**src/rtl/stream_xbar_router.sv**
```systemverilog
// N_INPUTS x N_OUTPUTS val/rdy stream crossbar with a FIFO on every output and
// runtime routing (one source per output, multicast allowed) written over a control channel.
module stream_xbar_router #(
   parameter int unsigned BIT_WIDTH = 32,
   parameter int unsigned N_INPUTS  = 2,
   parameter int unsigned N_OUTPUTS = 2,
   parameter int unsigned DEPTH     = 4,
   localparam int unsigned IN_W     = (N_INPUTS  > 1) ? $clog2(N_INPUTS)  : 1,
   localparam int unsigned OUT_W    = (N_OUTPUTS > 1) ? $clog2(N_OUTPUTS) : 1,
   localparam int unsigned CNT_W    = $clog2(DEPTH) + 1
) (
   input  logic                            clk,
   input  logic                            reset,
   input  logic [N_INPUTS*BIT_WIDTH-1:0]   recv_msg,
   input  logic [N_INPUTS-1:0]             recv_val,
   output logic [N_INPUTS-1:0]             recv_rdy,
   output logic [N_OUTPUTS*BIT_WIDTH-1:0]  send_msg,
   output logic [N_OUTPUTS-1:0]            send_val,
   input  logic [N_OUTPUTS-1:0]            send_rdy,
   input  logic [OUT_W+IN_W:0]             control,
   input  logic                            control_val,
   output logic                            control_rdy,
   output logic [N_OUTPUTS*(1+IN_W)-1:0]   cfg_o,
   output logic [N_OUTPUTS*CNT_W-1:0]      occupancy
);

   localparam int unsigned PTR_W = $clog2(DEPTH);

   logic                   active_q;
   logic [N_OUTPUTS-1:0]   cfg_en;
   logic [IN_W-1:0]        cfg_src  [N_OUTPUTS];
   logic [BIT_WIDTH-1:0]   mem      [N_OUTPUTS][DEPTH];
   logic [PTR_W-1:0]       wr_ptr   [N_OUTPUTS];
   logic [PTR_W-1:0]       rd_ptr   [N_OUTPUTS];
   logic [CNT_W-1:0]       count    [N_OUTPUTS];

   logic [IN_W-1:0]        ctrl_in;
   logic [OUT_W-1:0]       ctrl_out;
   logic                   ctrl_en;
   logic                   ctrl_fire;
   logic                   ctrl_in_ok;

   logic [N_INPUTS-1:0]    sel_any;
   logic [N_INPUTS-1:0]    blocked;
   logic [N_OUTPUTS-1:0]   push;
   logic [N_OUTPUTS-1:0]   pop;
   logic [BIT_WIDTH-1:0]   push_data [N_OUTPUTS];

   assign ctrl_in     = control[IN_W-1:0];
   assign ctrl_out    = control[IN_W +: OUT_W];
   assign ctrl_en     = control[IN_W+OUT_W];
   assign control_rdy = active_q;
   assign ctrl_fire   = control_val && active_q;
   assign ctrl_in_ok  = 32'(ctrl_in) < N_INPUTS;

   // An input is ready only when it drives at least one output and none of its targets is full.
   always_comb begin
      sel_any = '0;
      blocked = '0;
      for (int unsigned i = 0; i < N_INPUTS; i++) begin
         for (int unsigned j = 0; j < N_OUTPUTS; j++) begin
            if (cfg_en[j] && cfg_src[j] == IN_W'(i)) begin
               sel_any[i] = 1'b1;
               if (count[j] >= CNT_W'(DEPTH)) blocked[i] = 1'b1;
            end
         end
      end
      recv_rdy = active_q ? (sel_any & ~blocked) : '0;
   end

   always_comb begin
      push = '0;
      pop  = '0;
      for (int unsigned j = 0; j < N_OUTPUTS; j++) begin
         push_data[j] = '0;
         for (int unsigned i = 0; i < N_INPUTS; i++) begin
            if (cfg_en[j] && cfg_src[j] == IN_W'(i) && recv_val[i] && recv_rdy[i]) begin
               push[j]      = 1'b1;
               push_data[j] = recv_msg[i*BIT_WIDTH +: BIT_WIDTH];
            end
         end
         pop[j] = (count[j] != '0) && send_rdy[j];
      end
   end

   always_ff @(posedge clk or negedge reset) begin
      if (!reset) begin
         active_q <= 1'b0;
         for (int unsigned j = 0; j < N_OUTPUTS; j++) begin
            cfg_en[j]  <= 1'b1;
            cfg_src[j] <= IN_W'(j % N_INPUTS);
            wr_ptr[j]  <= '0;
            rd_ptr[j]  <= '0;
            count[j]   <= '0;
            for (int unsigned k = 0; k < DEPTH; k++) mem[j][k] <= '0;
         end
      end else begin
         active_q <= 1'b1;
         for (int unsigned j = 0; j < N_OUTPUTS; j++) begin
            // Out-of-range out_sel matches no output, so the write is dropped.
            if (ctrl_fire && ctrl_out == OUT_W'(j)) begin
               cfg_en[j]  <= ctrl_en && ctrl_in_ok;
               cfg_src[j] <= ctrl_in;
            end
            if (push[j]) begin
               mem[j][wr_ptr[j]] <= push_data[j];
               wr_ptr[j]         <= wr_ptr[j] + 1'b1;
            end
            if (pop[j]) rd_ptr[j] <= rd_ptr[j] + 1'b1;
            case ({push[j], pop[j]})
               2'b10:   count[j] <= count[j] + 1'b1;
               2'b01:   count[j] <= count[j] - 1'b1;
               default: count[j] <= count[j];
            endcase
         end
      end
   end

   always_comb begin
      send_msg  = '0;
      send_val  = '0;
      cfg_o     = '0;
      occupancy = '0;
      for (int unsigned j = 0; j < N_OUTPUTS; j++) begin
         send_msg[j*BIT_WIDTH +: BIT_WIDTH] = mem[j][rd_ptr[j]];
         send_val[j]                        = count[j] != '0;
         cfg_o[j*(1+IN_W) +: 1+IN_W]        = {cfg_en[j], cfg_src[j]};
         occupancy[j*CNT_W +: CNT_W]        = count[j];
      end
   end

endmodule
```
**config.mk**
```make
export PLATFORM = ihp-sg13g2
export DESIGN_NAME = stream_xbar_router
export DESIGN_NICKNAME = d
export VERILOG_FILES = /design/src/rtl/stream_xbar_router.sv
export SDC_FILE = /design/constraint.sdc
export NUM_CORES = 1
export LEC_CHECK = 0
export BUFFER_PORTS_ARGS = -buffer_cell sg13g2_buf_1
export CORE_MARGIN = 25
export CORE_UTILIZATION = 40
export CTS_BUF_LIST = sg13g2_buf_2 sg13g2_buf_4 sg13g2_buf_8
export DETAILED_ROUTE_END_ITERATION = 12
export PLACE_DENSITY = 0.69
export SLEW_MARGIN = 10
export SYNTH_ARGS = -nofsm -noshare
export SYNTH_HDL_FRONTEND = slang
export SYNTH_SLANG_ARGS = --single-unit
```
**constraint.sdc**
```tcl
create_clock -name clk -period 1.6 [get_ports clk]
set_clock_uncertainty 0.15 [all_clocks]
set_input_delay 0 -clock clk [delete_from_list [all_inputs] [get_ports clk]]
set_output_delay 0 -clock clk [all_outputs]
set_load 0.01 [all_outputs]
```
== After elaboration in Yosys (flattened, before gate mapping) ==
Cells that the tools add are included.

* Register bits after elaboration: 275
* Input bits: 74
* Output and inout port bits: 79

* Equal/unequal tests: 4
* $lt $le $gt $ge: 8
* Reduce and logical (&&, ||, !) cells: 23
* Bitwise gates (word level): 9
* Mux-type cells: 34
* $add $sub $neg: 8

{| class="wikitable"
|+ Operators with widths
! operator !! count
|-
| 2-to-1 mux 32 bit || 10
|-
| bitwise mux 128 bit || 2
|-
| binary-select mux 32 bit (select 2 bit) || 2
|-
| demux 32 bit (select 2 bit) || 2
|-
| logical AND 1 bit || 19
|-
| greater-or-equal comparator 3 bit, second input constant || 6
|-
| 2-to-1 mux 1 bit || 15
|-
| inverter 2 -> 3 bit || 4
|-
| case mux 3 bit (2 select lines) || 2
|-
| adder 2 x 1 -> 2 bit, second input constant || 4
|-
| adder 3 x 1 -> 3 bit, second input constant || 2
|-
| less-than comparator 3 x 1 -> 1 bit, second input constant || 2
|-
| nonzero test 3 bit || 2
|-
| subtractor 3 x 1 -> 3 bit, second input constant || 2
|-
| equality test 2 x 1 -> 1 bit, second input constant || 2
|-
| equality test 2 bit, second input constant || 2
|-
| nonzero test 2 bit || 2
|-
| inverter 1 bit || 3
|-
| AND 2 bit || 1
|-
| 2-to-1 mux 2 bit || 1
|-
| inverter 2 bit || 1
|}

== Logic depth before layout (Yosys ltp) ==
Gate-level depths: netlist (run 1).

* Depth in word-level cells: 13
* Depth in mapped cells: 10

== Worst setup path after synthesis (run 1) ==
Ideal clock, no wire load.

* Path kind: register to register
* Start point: reg active_q, in the netlist control_rdy
* End point: reg mem[10] in the netlist's numbering
* Path slack: 0.089 ns
* Required time: 1.328 ns
* Data arrival time: 1.239 ns
* Cell stages (with the launch flop): 9
* Setup time: 0.122 ns
* Cell sequence: dfrbpq_1 and2_1 and4_1 buf_8 a21oi_2 buf_8 nor3_2 buf_8 mux2_1

* Word-level cells in the longest chain between the ends: 5
* Elaborated cells between the ends (all ways): 8
* Those cells by class: 6 x mux; 2 x reduce/logical

{| class="wikitable"
|+ Ends and longest elaborated chain
! what !! line !! source
|-
| from (decl) || 29 || <nowiki>logic active_q;</nowiki>
|-
| from (signal assigned) || 88 || <nowiki>active_q <= 1'b0;</nowiki>
|-
| from (signal assigned) || 98 || <nowiki>active_q <= 1'b1;</nowiki>
|-
| 2-to-1 mux 2 bit * || 68 || <nowiki>recv_rdy = active_q ? (sel_any & ~blocked) : '0;</nowiki>
|-
| logical AND 1 bit || 77 || <nowiki>if (cfg_en[j] && cfg_src[j] == IN_W'(i) && recv_val[i] && recv_rdy[i]) begin</nowiki>
|-
| 2-to-1 mux 32 bit (2 in a row) || 77 ||
|-
| bitwise mux 128 bit || 106 || <nowiki>mem[j][wr_ptr[j]] <= push_data[j];</nowiki>
|-
| to (signal, indexed assignment) || 106 ||
|-
| to (decl) || 32 || <nowiki>logic [BIT_WIDTH-1:0] mem [N_OUTPUTS][DEPTH];</nowiki>
|}

Mark *: on every way between the ends. The rest lies on a longest branch, timed or not.
A chain may end at the register's enable or synchronous reset.

== Final worst setup path (run 1) ==
* Start point: reg cfg_src, in the netlist cfg_o[2]
* End point: reg mem[31] in the netlist's numbering

* Word-level cells in the longest chain between the ends: 10
* Elaborated cells between the ends (all ways): 19
* Those cells by class: 10 x mux; 3 x bitwise; 6 x reduce/logical

{| class="wikitable"
|+ Ends and longest elaborated chain
! what !! line !! source
|-
| from (decl) || 31 || <nowiki>logic [IN_W-1:0] cfg_src [N_OUTPUTS];</nowiki>
|-
| from (signal, indexed assignment) || 91 || <nowiki>cfg_src[j] <= IN_W'(j % N_INPUTS);</nowiki>
|-
| from (signal, indexed assignment) || 103 || <nowiki>cfg_src[j] <= ctrl_in;</nowiki>
|-
| inverter 1 bit || 62, 77 ||
|-
| logical AND 1 bit || 62, 77 ||
|-
| 2-to-1 mux 1 bit || 62 || <nowiki>if (cfg_en[j] && cfg_src[j] == IN_W'(i)) begin</nowiki>
|-
| inverter 2 bit || 68 ||
|-
| AND 2 bit || 68 ||
|-
| 2-to-1 mux 2 bit || 68 ||
|-
| logical AND 1 bit || 77 ||
|-
| 2-to-1 mux 32 bit (2 in a row) || 77 ||
|-
| bitwise mux 128 bit || 106 ||
|}

Parallel ways exist; a longest one is shown, timed or not.

==> results of run 1 <==
==> path summary, 6_finish.rpt <==
path                            endpoint  slack [ns]   startpoint  depth (start not counted)
worst max-delay path             mem[31]        0.05     cfg_o[2]                          7
min in group asynchronous       mem[143]        0.04        reset                          2
worst min-delay path              mem[1]        0.03  recv_msg[1]                          4
worst min register to register  mem[226]        0.17     mem[226]                          1
max in group asynchronous        mem[16]        0.86        reset                          4
worst max register to register   mem[31]        0.05     cfg_o[2]                          7
==> area by class of cell <==
class,instances,area [um^2]
multi-input cells,534,9050
fillers,3134,30300
clock buffers,49,1160
repair buffers,415,4440
tie cells,1,7.26
flip-flops and latches,275,13500
inverters,78,426
clock inverters,4,23.6
==> cells in the final DEF (no fill, tap or decap), types with 3 or more instances in the layout <==
| cell type | n |
|---|---|
| and2_1 | 4 |
| and4_1 | 4 |
| nand2_1 | 78 |
| buf_2 | 51 |
| nor3_2 | 6 |
| nor3_1 | 3 |
| buf_4 | 17 |
| dfrbpq_1 | 274 |
| nor2_1 | 6 |
| nand2b_1 | 6 |
| o21ai_1 | 73 |
| a21oi_1 | 5 |
| nand3b_1 | 5 |
| dlygate4sd3_1 | 71 |
| buf_8 | 84 |
| xnor2_1 | 4 |
| xor2_1 | 4 |
| inv_1 | 80 |
| mux2_1 | 257 |
| mux4_1 | 64 |
| buf_1 | 241 |
==> report_power, final <==
part | switching, uW | total [uW] | internal, uW
clock network | 1720 | 3980 | 2260
logic | 2260 | 6240 | 3980
registers | 838 | 13300 | 12500
==> flip-flops by register name, summed over array words and instances (netlist names) <==
name,count
wr_ptr,4
occupancy,6
cfg_en,2
rd_ptr,4
cfg_o,2
control_rdy,1
mem,256
==> metal layers <==
layer / track usage (%) / vias to the layer above / share of wire, %
Metal5: 0 / - / 0
Metal4: 0.00501 / 0 / 2.0
Metal1: - / 4472 / -
Metal2: 18.2 / 3988 / 54
Metal3: 11.6 / 167 / 44
==> cell usage after synthesis (2+ instances only) <==
| cell type | number |
|---|---|
| a21oi_1 | 5 |
| a21oi_2 | 2 |
| and2_1 | 4 |
| and3_1 | 2 |
| and4_1 | 5 |
| buf_1 | 23 |
| buf_2 | 10 |
| buf_4 | 7 |
| buf_8 | 23 |
| dfrbpq_1 | 275 |
| inv_1 | 77 |
| mux2_1 | 257 |
| mux4_1 | 64 |
| nand2_1 | 79 |
| nand2b_1 | 6 |
| nand3b_1 | 5 |
| nor2_1 | 6 |
| nor2_2 | 2 |
| nor3_1 | 5 |
| nor3_2 | 4 |
| o21ai_1 | 73 |
| or3_1 | 2 |
| xnor2_1 | 4 |
| xor2_1 | 4 |
==> critical path: cells and delay by family (launching register included) <==
kind	cells	cell delay, ns
compound gates	1	0.10
buf+inv	2	0.26
flops	1	0.22
mux	1	0.16
simple gates	3	0.54
==> cells by family (layout without fill, tap and decap cells) <==
logic type / Yosys count / after routing
AOI/OAI and AO/OA: 81 / 81
xor gates and xnor gates: 8 / 8
buffers and inverters: 141 / 546
DFF: 275 / 275
muxes: 321 / 321
other: 1 / 1
and+or+nand+nor: 124 / 124
==> repair_timing <==
| action | in CTS | in global routing |
|---|---|---|
| setup buffers | 0 | 11 |
| gates resized for setup | 0 | 11 |
| endpoints found under the setup margin | 0 | 184 |
| hold endpoints to repair | 254 | 0 |
| hold buffers | 71 | 0 |
==> per-stage QoR <==
step           setup TNS (ns)  power [uW]
2_1_floorplan               0       17700
3_3_place_gp                0       19500
3_5_place_dp                0       19600
4_1_cts                     0       23700
5_1_grt                -0.237       24500
6_report                    0       23600
==> flow_summary.toml, run 1 <==
[cells_and_area]
design_area_um2 = 28600
diodes = 0
post-route-util_pct = 48.5
fin_cells = 1356
drive_gt1_share_pct = 12.4
layout.nets = 1423
syn_to_final_growth_pct = 19.9

[synthesis]
synth_xor_area_share_pct = 0.487
synth_comb_area_leader = "multiplexers"
ys.flop_type = "dfrbpq_1"
synth_largest_area_cell = "dfrbpq_1"
synth_cells = 951
synthSimpleGateAreaFrac_pct = 4.47
synth.area.mux_share_pct = 29.8
netlist_top_cells_area = "dfrbpq_1 (57%), mux2_1 (20%), mux4_1 (10%), o21ai_1 (2.8%), nand2_1 (2.4%)"
netlist_area_um2 = 23800
synth_top_area_share_pct = 56.5
syn_area_per_cell_um2 = 25.1
synth_cell_types = 31
ys.warnings.count = 1
synth-seq-cells = 275
syn-num-nets = 1025
seq_area_frac_synth_pct = 56.5
synth-compound-area-share_pct = 3.14

[placed_design]
port_buffers = 152
dpl.cell_count = 1221
dp_slack_ns = 0.0557
dp_hpwl_um = 36700
placed_cell_area_um2 = 26100
routabilityCongestion = 0.577

[timing]
fin_hold_ws_ns = 0.0287
fin_ws_ns = 0.0543
slew_headroom_pct = 88.0
finalCritPeriodShare_pct = 96.6
setup_viol = 0
timing.fmax_ghz = 0.647
drv_fanout = 0
tightest_slew_ns = 0.301
post-route-min-period_ns = 1.55
finalHoldViolCount = 0
slew_viol_final = 0

[floorplanning]
die_y_um = 294
die_area_um2 = 86500
taps = 0
row_count = 64
die_w_um = 294
ioPinCount = 153
core_area_um2 = 58900
start_util_pct = 40.5

[route]
routed_wl_um = 48600
antenna_left = 0
wl_metal3_um = 21500
wl_metal2_um = 26200
dr.pass1.iters = 4
vias = 8627
drt-initial-drc-count = 412
post_drt_wl_per_cell_um = 35.8
drc = 0
metal4_length_um = 962
viasPerCell = 6.36

[worst_setup_path]
worstPathArrival_ns = 1.56
critPathKind = "reg -> reg"
start_kind = "flip-flop"
worst_ep_required_time_ns = 1.61
cp_max_fo = 8
cp_cell_sequence = "nor2_2 > and4_2 > a21oi_2 > nor3_2 > buf_8 > buf_2 > mux2_1"
max_stage_delay_ns = 0.24
end_kind = "flip-flop"
slowest_stage = "and4_2"

[global_route]
grt_pass1_vias = 9406
grtUsageTotal_pct = 7.30
antenna_found_initial = 0
overflow = 0
grt_max_degree = 9
grt_pass1_wl_um = 71800

[cts]
cts_buffer_depth = 3
worstSkewPairLatency_ns = 0.29
clk_pin_slew_ns = 0.03
cts_tree = "built"
htree_num_levels = 3
cts_root_buf = "buf_8"
cts.sinks = 275
cts_buffers = 44

[hold_path]
hold_class = "in -> reg"

[outcome]
outcome = "finished, final reports clean"

[run]
drv_cap = 0

[pwr]
p_leak_uw = 2.11
pwr_density_cell_nw_per_um2 = 824
vdd_drop_max_uv = 9900
Note: power is estimated with default switching activity, not from simulation.
==> inputs of run 2 (changes only) <==
==> constraint.sdc (replaced) <==
create_clock -name clk -period 1.7 [get_ports clk]
set_clock_uncertainty 0.15 [all_clocks]
set_input_delay 0 -clock clk [delete_from_list [all_inputs] [get_ports clk]]
set_output_delay 0 -clock clk [all_outputs]
set_load 0.01 [all_outputs]
==> run 2 against run 1 <==
Against the previous run: final area is 1.9% lower; final cell count down 2.1%; critical path depth stayed put; clock-buffer cell count did not move; critical endpoint is now mem[93]; routed wire length about the same; largest power group unchanged; clock power fell by 5.3%.
==> flow_summary.toml, run 2 (same netlist as run 1, synthesis figures left out) <==
[route]
drt-initial-drc-count = 447
dr.pass1.iters = 4
routed_wl_um = 48600
post_drt_wl_per_cell_um = 36.6
drc = 0
antenna_left = 0
vias = 8615
viasPerCell = 6.49

[worst_setup_path]
worstRegToRegCells = 7
cp_num_cells = 7
critPathKind = "reg -> reg"
cp_cell_sequence = "nor2_2 > and4_2 > a21oi_2 > nor3_1 > buf_2 > buf_1 > mux2_1"
max_stage_delay_ns = 0.24
crit_path_start = "cfg_o[2]"
cpLargestDelayFamily = "simple AND/OR/NAND/NOR gates"
end_kind = "flip-flop"
cp_max_fo = 7
start_kind = "flip-flop"
critical_path_buf_inv_count = 2
reg2reg_slack_ns = 0.09
slowest_stage = "and4_2"
worstPathArrival_ns = 1.63
worst_setup_path_endpoint = "mem[93]"
r2r-end = "mem[93]"
worst_ep_required_time_ns = 1.72
r2r_start = "cfg_o[2]"

[cells_and_area]
largest_reg_flops = 256
fin_cells = 1327
diodes = 0
drive_gt1_share_pct = 9.65
final_common_cell = "dfrbpq_1"
final_cell_mix = "dfrbpq_1 (275), mux2_1 (257), buf_1 (251)"
post-route-util_pct = 47.6
syn_to_final_growth_pct = 17.7
design_area_um2 = 28000
layout.nets = 1395
top_register = "mem"

[placed_design]
dp_slack_ns = 0.0690
placed_cell_area_um2 = 25600
dpl.cell_count = 1200
dp_hpwl_um = 36700
routabilityCongestion = 0.578
port_buffers = 152

[timing]
finalHoldViolCount = 0
slew_viol_final = 0
slew_headroom_pct = 86.7
finalCritPeriodShare_pct = 94.9
tightest_slew_ns = 0.334
fin_ws_ns = 0.0871
post-route-min-period_ns = 1.61
setup_viol = 0
fin_tns_setup_ns = 0
timing.fmax_ghz = 0.620
drv_fanout = 0

[floorplanning]
die_w_um = 294
taps = 0
start_util_pct = 40.5
ioPinCount = 153
die_y_um = 294
row_count = 64
core_area_um2 = 58900
die_area_um2 = 86500

[cts]
cts_root_buf = "buf_8"
cts_buffer_depth = 3
cts.sinks = 275
cts_buffers = 44
cts_tree = "built"
htree_num_levels = 3
worstSkewPairLatency_ns = 0.28
clk_pin_slew_ns = 0.03

[global_route]
grtUsageTotal_pct = 7.41
grt_pass1_vias = 9584
grt_pass1_wl_um = 73000
overflow = 0
grt_max_degree = 9
antenna_found_initial = 0

[pwr]
pwr_density_cell_nw_per_um2 = 788
p_leak_uw = 2.12
vdd_drop_max_uv = 11400

[hold_path]
hold_class = "in -> async"

[outcome]
outcome = "finished, final reports clean"

[run]
drv_cap = 0
run 2: changes by cell type in the layout (fill, tap and decap cells not counted), moves of 2 or more:
cell,delta
buf_1,+10
buf_2,-17
inv_1,-2
buf_8,-15
buf_4,-7
run 2: metrics by stage:
step	power [uW]	hold WS, ns
floorplan	16700	-0.0683
global placement	18300	0.0179
detailed placement	18400	0.0147
CTS	22200	0.105
global route	23000	0.115
finish	22100	0.123
run 2: final cells by class:
type                       count  area, um^2
fill                        3207       30800
inverter                      78         426
multi-input combinational    534        9040
timing repair buffer         387        3920
clock inverter                 3        20.0
tie                            1        7.26
sequential                   275       13500
clock buffer                  49        1160
run 2: how the worst min path moves through the flow:
stage / slack, ns / end / cells after the start
after floorplan: -0.07 / cfg_en[1] / 1
after global placement: 0.02 / cfg_en[1] / 2
after detailed placement: 0.01 / cfg_o[2] / 2
after CTS: 0.10 / mem[218] / 2
after global routing: 0.12 / mem[218] / 2
final: 0.12 / mem[12] / 2
run 2: metal layers:
| layer | share of wire (%) | routed length (um) | track usage (%) | up-vias |
|---|---|---|---|---|
| Metal1 | - | - | - | 4396 |
| Metal2 | 53 | 25900 | 18.2 | 4074 |
| Metal3 | 45 | 21700 | 11.9 | 145 |
| Metal4 | 2.0 | 974 | 0.165 | 0 |
| Metal5 | 0 | 0 | 0 | - |
run 2: power breakdown:
part | switching (uW) | internal (uW) | total [uW]
Combinational | 2070 | 3660 | 5730
Clock | 1640 | 2130 | 3770
Sequential | 840 | 11800 | 12600
run 2: timing repair:
action | 4_1_cts | 5_1_grt
endpoints found under the hold margin | 235 | 0
endpoints found under the setup margin | 0 | 83
setup buffers | 0 | 3
hold buffers | 72 | 0
resized for setup | 0 | 8
==> inputs of run 3 (changes only) <==
==> constraint.sdc (replaced) <==
create_clock -name clk -period 1.68 [get_ports clk]
set_clock_uncertainty 0.15 [all_clocks]
set_input_delay 0 -clock clk [delete_from_list [all_inputs] [get_ports clk]]
set_output_delay 0 -clock clk [all_outputs]
set_load 0.01 [all_outputs]
==> run 3 against run 2 <==
Against the previous run: core utilization up 0.14 points; via count fell by 0.85%; sequential cell count stayed put; critical path type unchanged; critical endpoint is now mem[196]; highest routed layer is now Metal5.
==> flow_summary.toml, run 3 (same netlist as run 1, synthesis figures left out) <==
[outcome]
outcome = "finished, final reports clean"

[pwr]
p_seq_share_pct = 56.7
p_sw_share_pct = 20.7
p_clk_share_pct = 17.2
p_int_uw = 17800
p_leak_uw = 2.13
switchingPower_uw = 4640
p_total_uw = 22400
pwr-share-comb_pct = 26.1
vdd_drop_max_uv = 7020
pwr_density_cell_nw_per_um2 = 798

[cts]
clk_pin_slew_ns = 0.03
cts.sinks = 275
worstSkewPairLatency_ns = 0.29
cts_root_buf = "buf_8"
htree_num_levels = 3
cts_buffer_depth = 3
cts_tree = "built"
cts_buffers = 44

[global_route]
grt_pass1_wl_um = 72900
overflow = 0
antenna_found_initial = 0
grt_max_degree = 9
grt_pass1_vias = 9448
grtUsageTotal_pct = 7.40

[floorplanning]
taps = 0
core_area_um2 = 58900
start_util_pct = 40.5
ioPinCount = 153
die_w_um = 294
die_y_um = 294
row_count = 64
die_area_um2 = 86500

[hold_path]
hold_class = "in -> async"

[route]
post_drt_wl_per_cell_um = 36.7
metal4_length_um = 660
wl_metal2_um = 26700
dr.pass1.iters = 4
drc = 0
routed_wl_um = 49000
antenna_left = 0
drt-initial-drc-count = 378
vias = 8542
viasPerCell = 6.40
wl_metal3_um = 21600

[worst_setup_path]
worst_ep_required_time_ns = 1.69
end_kind = "flip-flop"
start_kind = "flip-flop"
cp_max_fo = 8
worstPathArrival_ns = 1.60
critPathKind = "reg -> reg"

[timing]
slew_headroom_pct = 88.3
finalHoldViolCount = 0
setup_viol = 0
post-route-min-period_ns = 1.58
finalCritPeriodShare_pct = 94.1
drv_fanout = 0
tightest_slew_ns = 0.293
fin_ws_ns = 0.0987
slew_viol_final = 0
fin_hold_ws_ns = 0.112
timing.fmax_ghz = 0.632

[placed_design]
dp_slack_ns = 0.0532
dpl.cell_count = 1198
routabilityCongestion = 0.575
port_buffers = 152
dp_hpwl_um = 36700

[cells_and_area]
layout.nets = 1403
syn_to_final_growth_pct = 18.0
final_cell_mix = "dfrbpq_1 (275), mux2_1 (257), buf_1 (243)"
final_common_cell = "dfrbpq_1"
diodes = 0
top_register = "mem"
drive_gt1_share_pct = 10.6
filler_cell_count = 3153
largest_reg_flops = 256
fin_cells = 1335

[run]
drv_cap = 0
run 3: cell count changes in the layout (fill, tap and decap cells not counted), moves of 2 or more:
cell / before / now
buf_1: 251 / 243
inv_2: 3 / 1
buf_2: 34 / 50
buf_4: 10 / 12
run 3: layer usage:
layer | part of all wire (%) | global-route usage [%]
Metal2 | 54 | 18.6
Metal4 | 1.3 | 0.0401
Metal5 | 0.12 | 0.0241
Metal3 | 44 | 11.7
run 3: critical path, stage by stage, from the launching register on:
cell and delay [ns]:
dfrbpq_1 0.23, nor2_2 0.11, and4_1 0.21, a21oi_2 0.08
nor3_1 0.13, buf_2 0.19, buf_4 0.18, mux2_1 0.18
run 3: final timing paths:
path                           from        to  slack [ns]  cells past startpoint
min in group clk           mem[170]  mem[170]        0.16                      1
min                           reset  mem[121]        0.11                      2
max reg2reg                cfg_o[0]  mem[196]         0.1                      7
max in group asynchronous     reset  mem[160]        0.85                      3
max                        cfg_o[0]  mem[196]         0.1                      7
min reg2reg                mem[170]  mem[170]        0.16                      1
run 3: metrics by stage:
| stage | TNS (ns) | cell area, um^2 | utilization, % |
|---|---|---|---|
| 6_report | 0 | 28100 | 47.8 |
| 5_1_grt | -0.000927 | 28100 | 47.8 |
| 4_1_cts | 0 | 28000 | 47.5 |
| 3_5_place_dp | 0 | 25600 | 43.5 |
| 3_3_place_gp | 0 | 25600 | 43.5 |
| 2_1_floorplan | 0 | 23800 | - |
run 3: power groups by stage:
| stage | clock network (uW) | logic, uW | registers, uW |
|---|---|---|---|
| CTS | 3890 | 5890 | 12700 |
| floorplan | 0 | 4420 | 12500 |
| detailed placement | 0 | 5760 | 12800 |
| global placement | 0 | 5700 | 12800 |
| global route | 4140 | 6250 | 12900 |
| finish | 3860 | 5850 | 12700 |
run 3: final cells by class:
type	count	area, um^2	share of cell area [%]
clock inverter	2	10.9	0.0387
tie	1	7.26	0.0258
inverter	78	426	1.52
multi-input combinational	534	9040	32.1
sequential	275	13500	47.9
clock buffer	50	1180	4.19
timing repair buffer	395	3990	14.2
run 3: what timing repair did:
| action | CTS | global route |
|---|---|---|
| setup buffers | 0 | 13 |
| endpoints found under the hold margin | 229 | 0 |
| resized for setup | 0 | 6 |
| hold buffers | 72 | 0 |
| endpoints found under the setup margin | 0 | 117 |
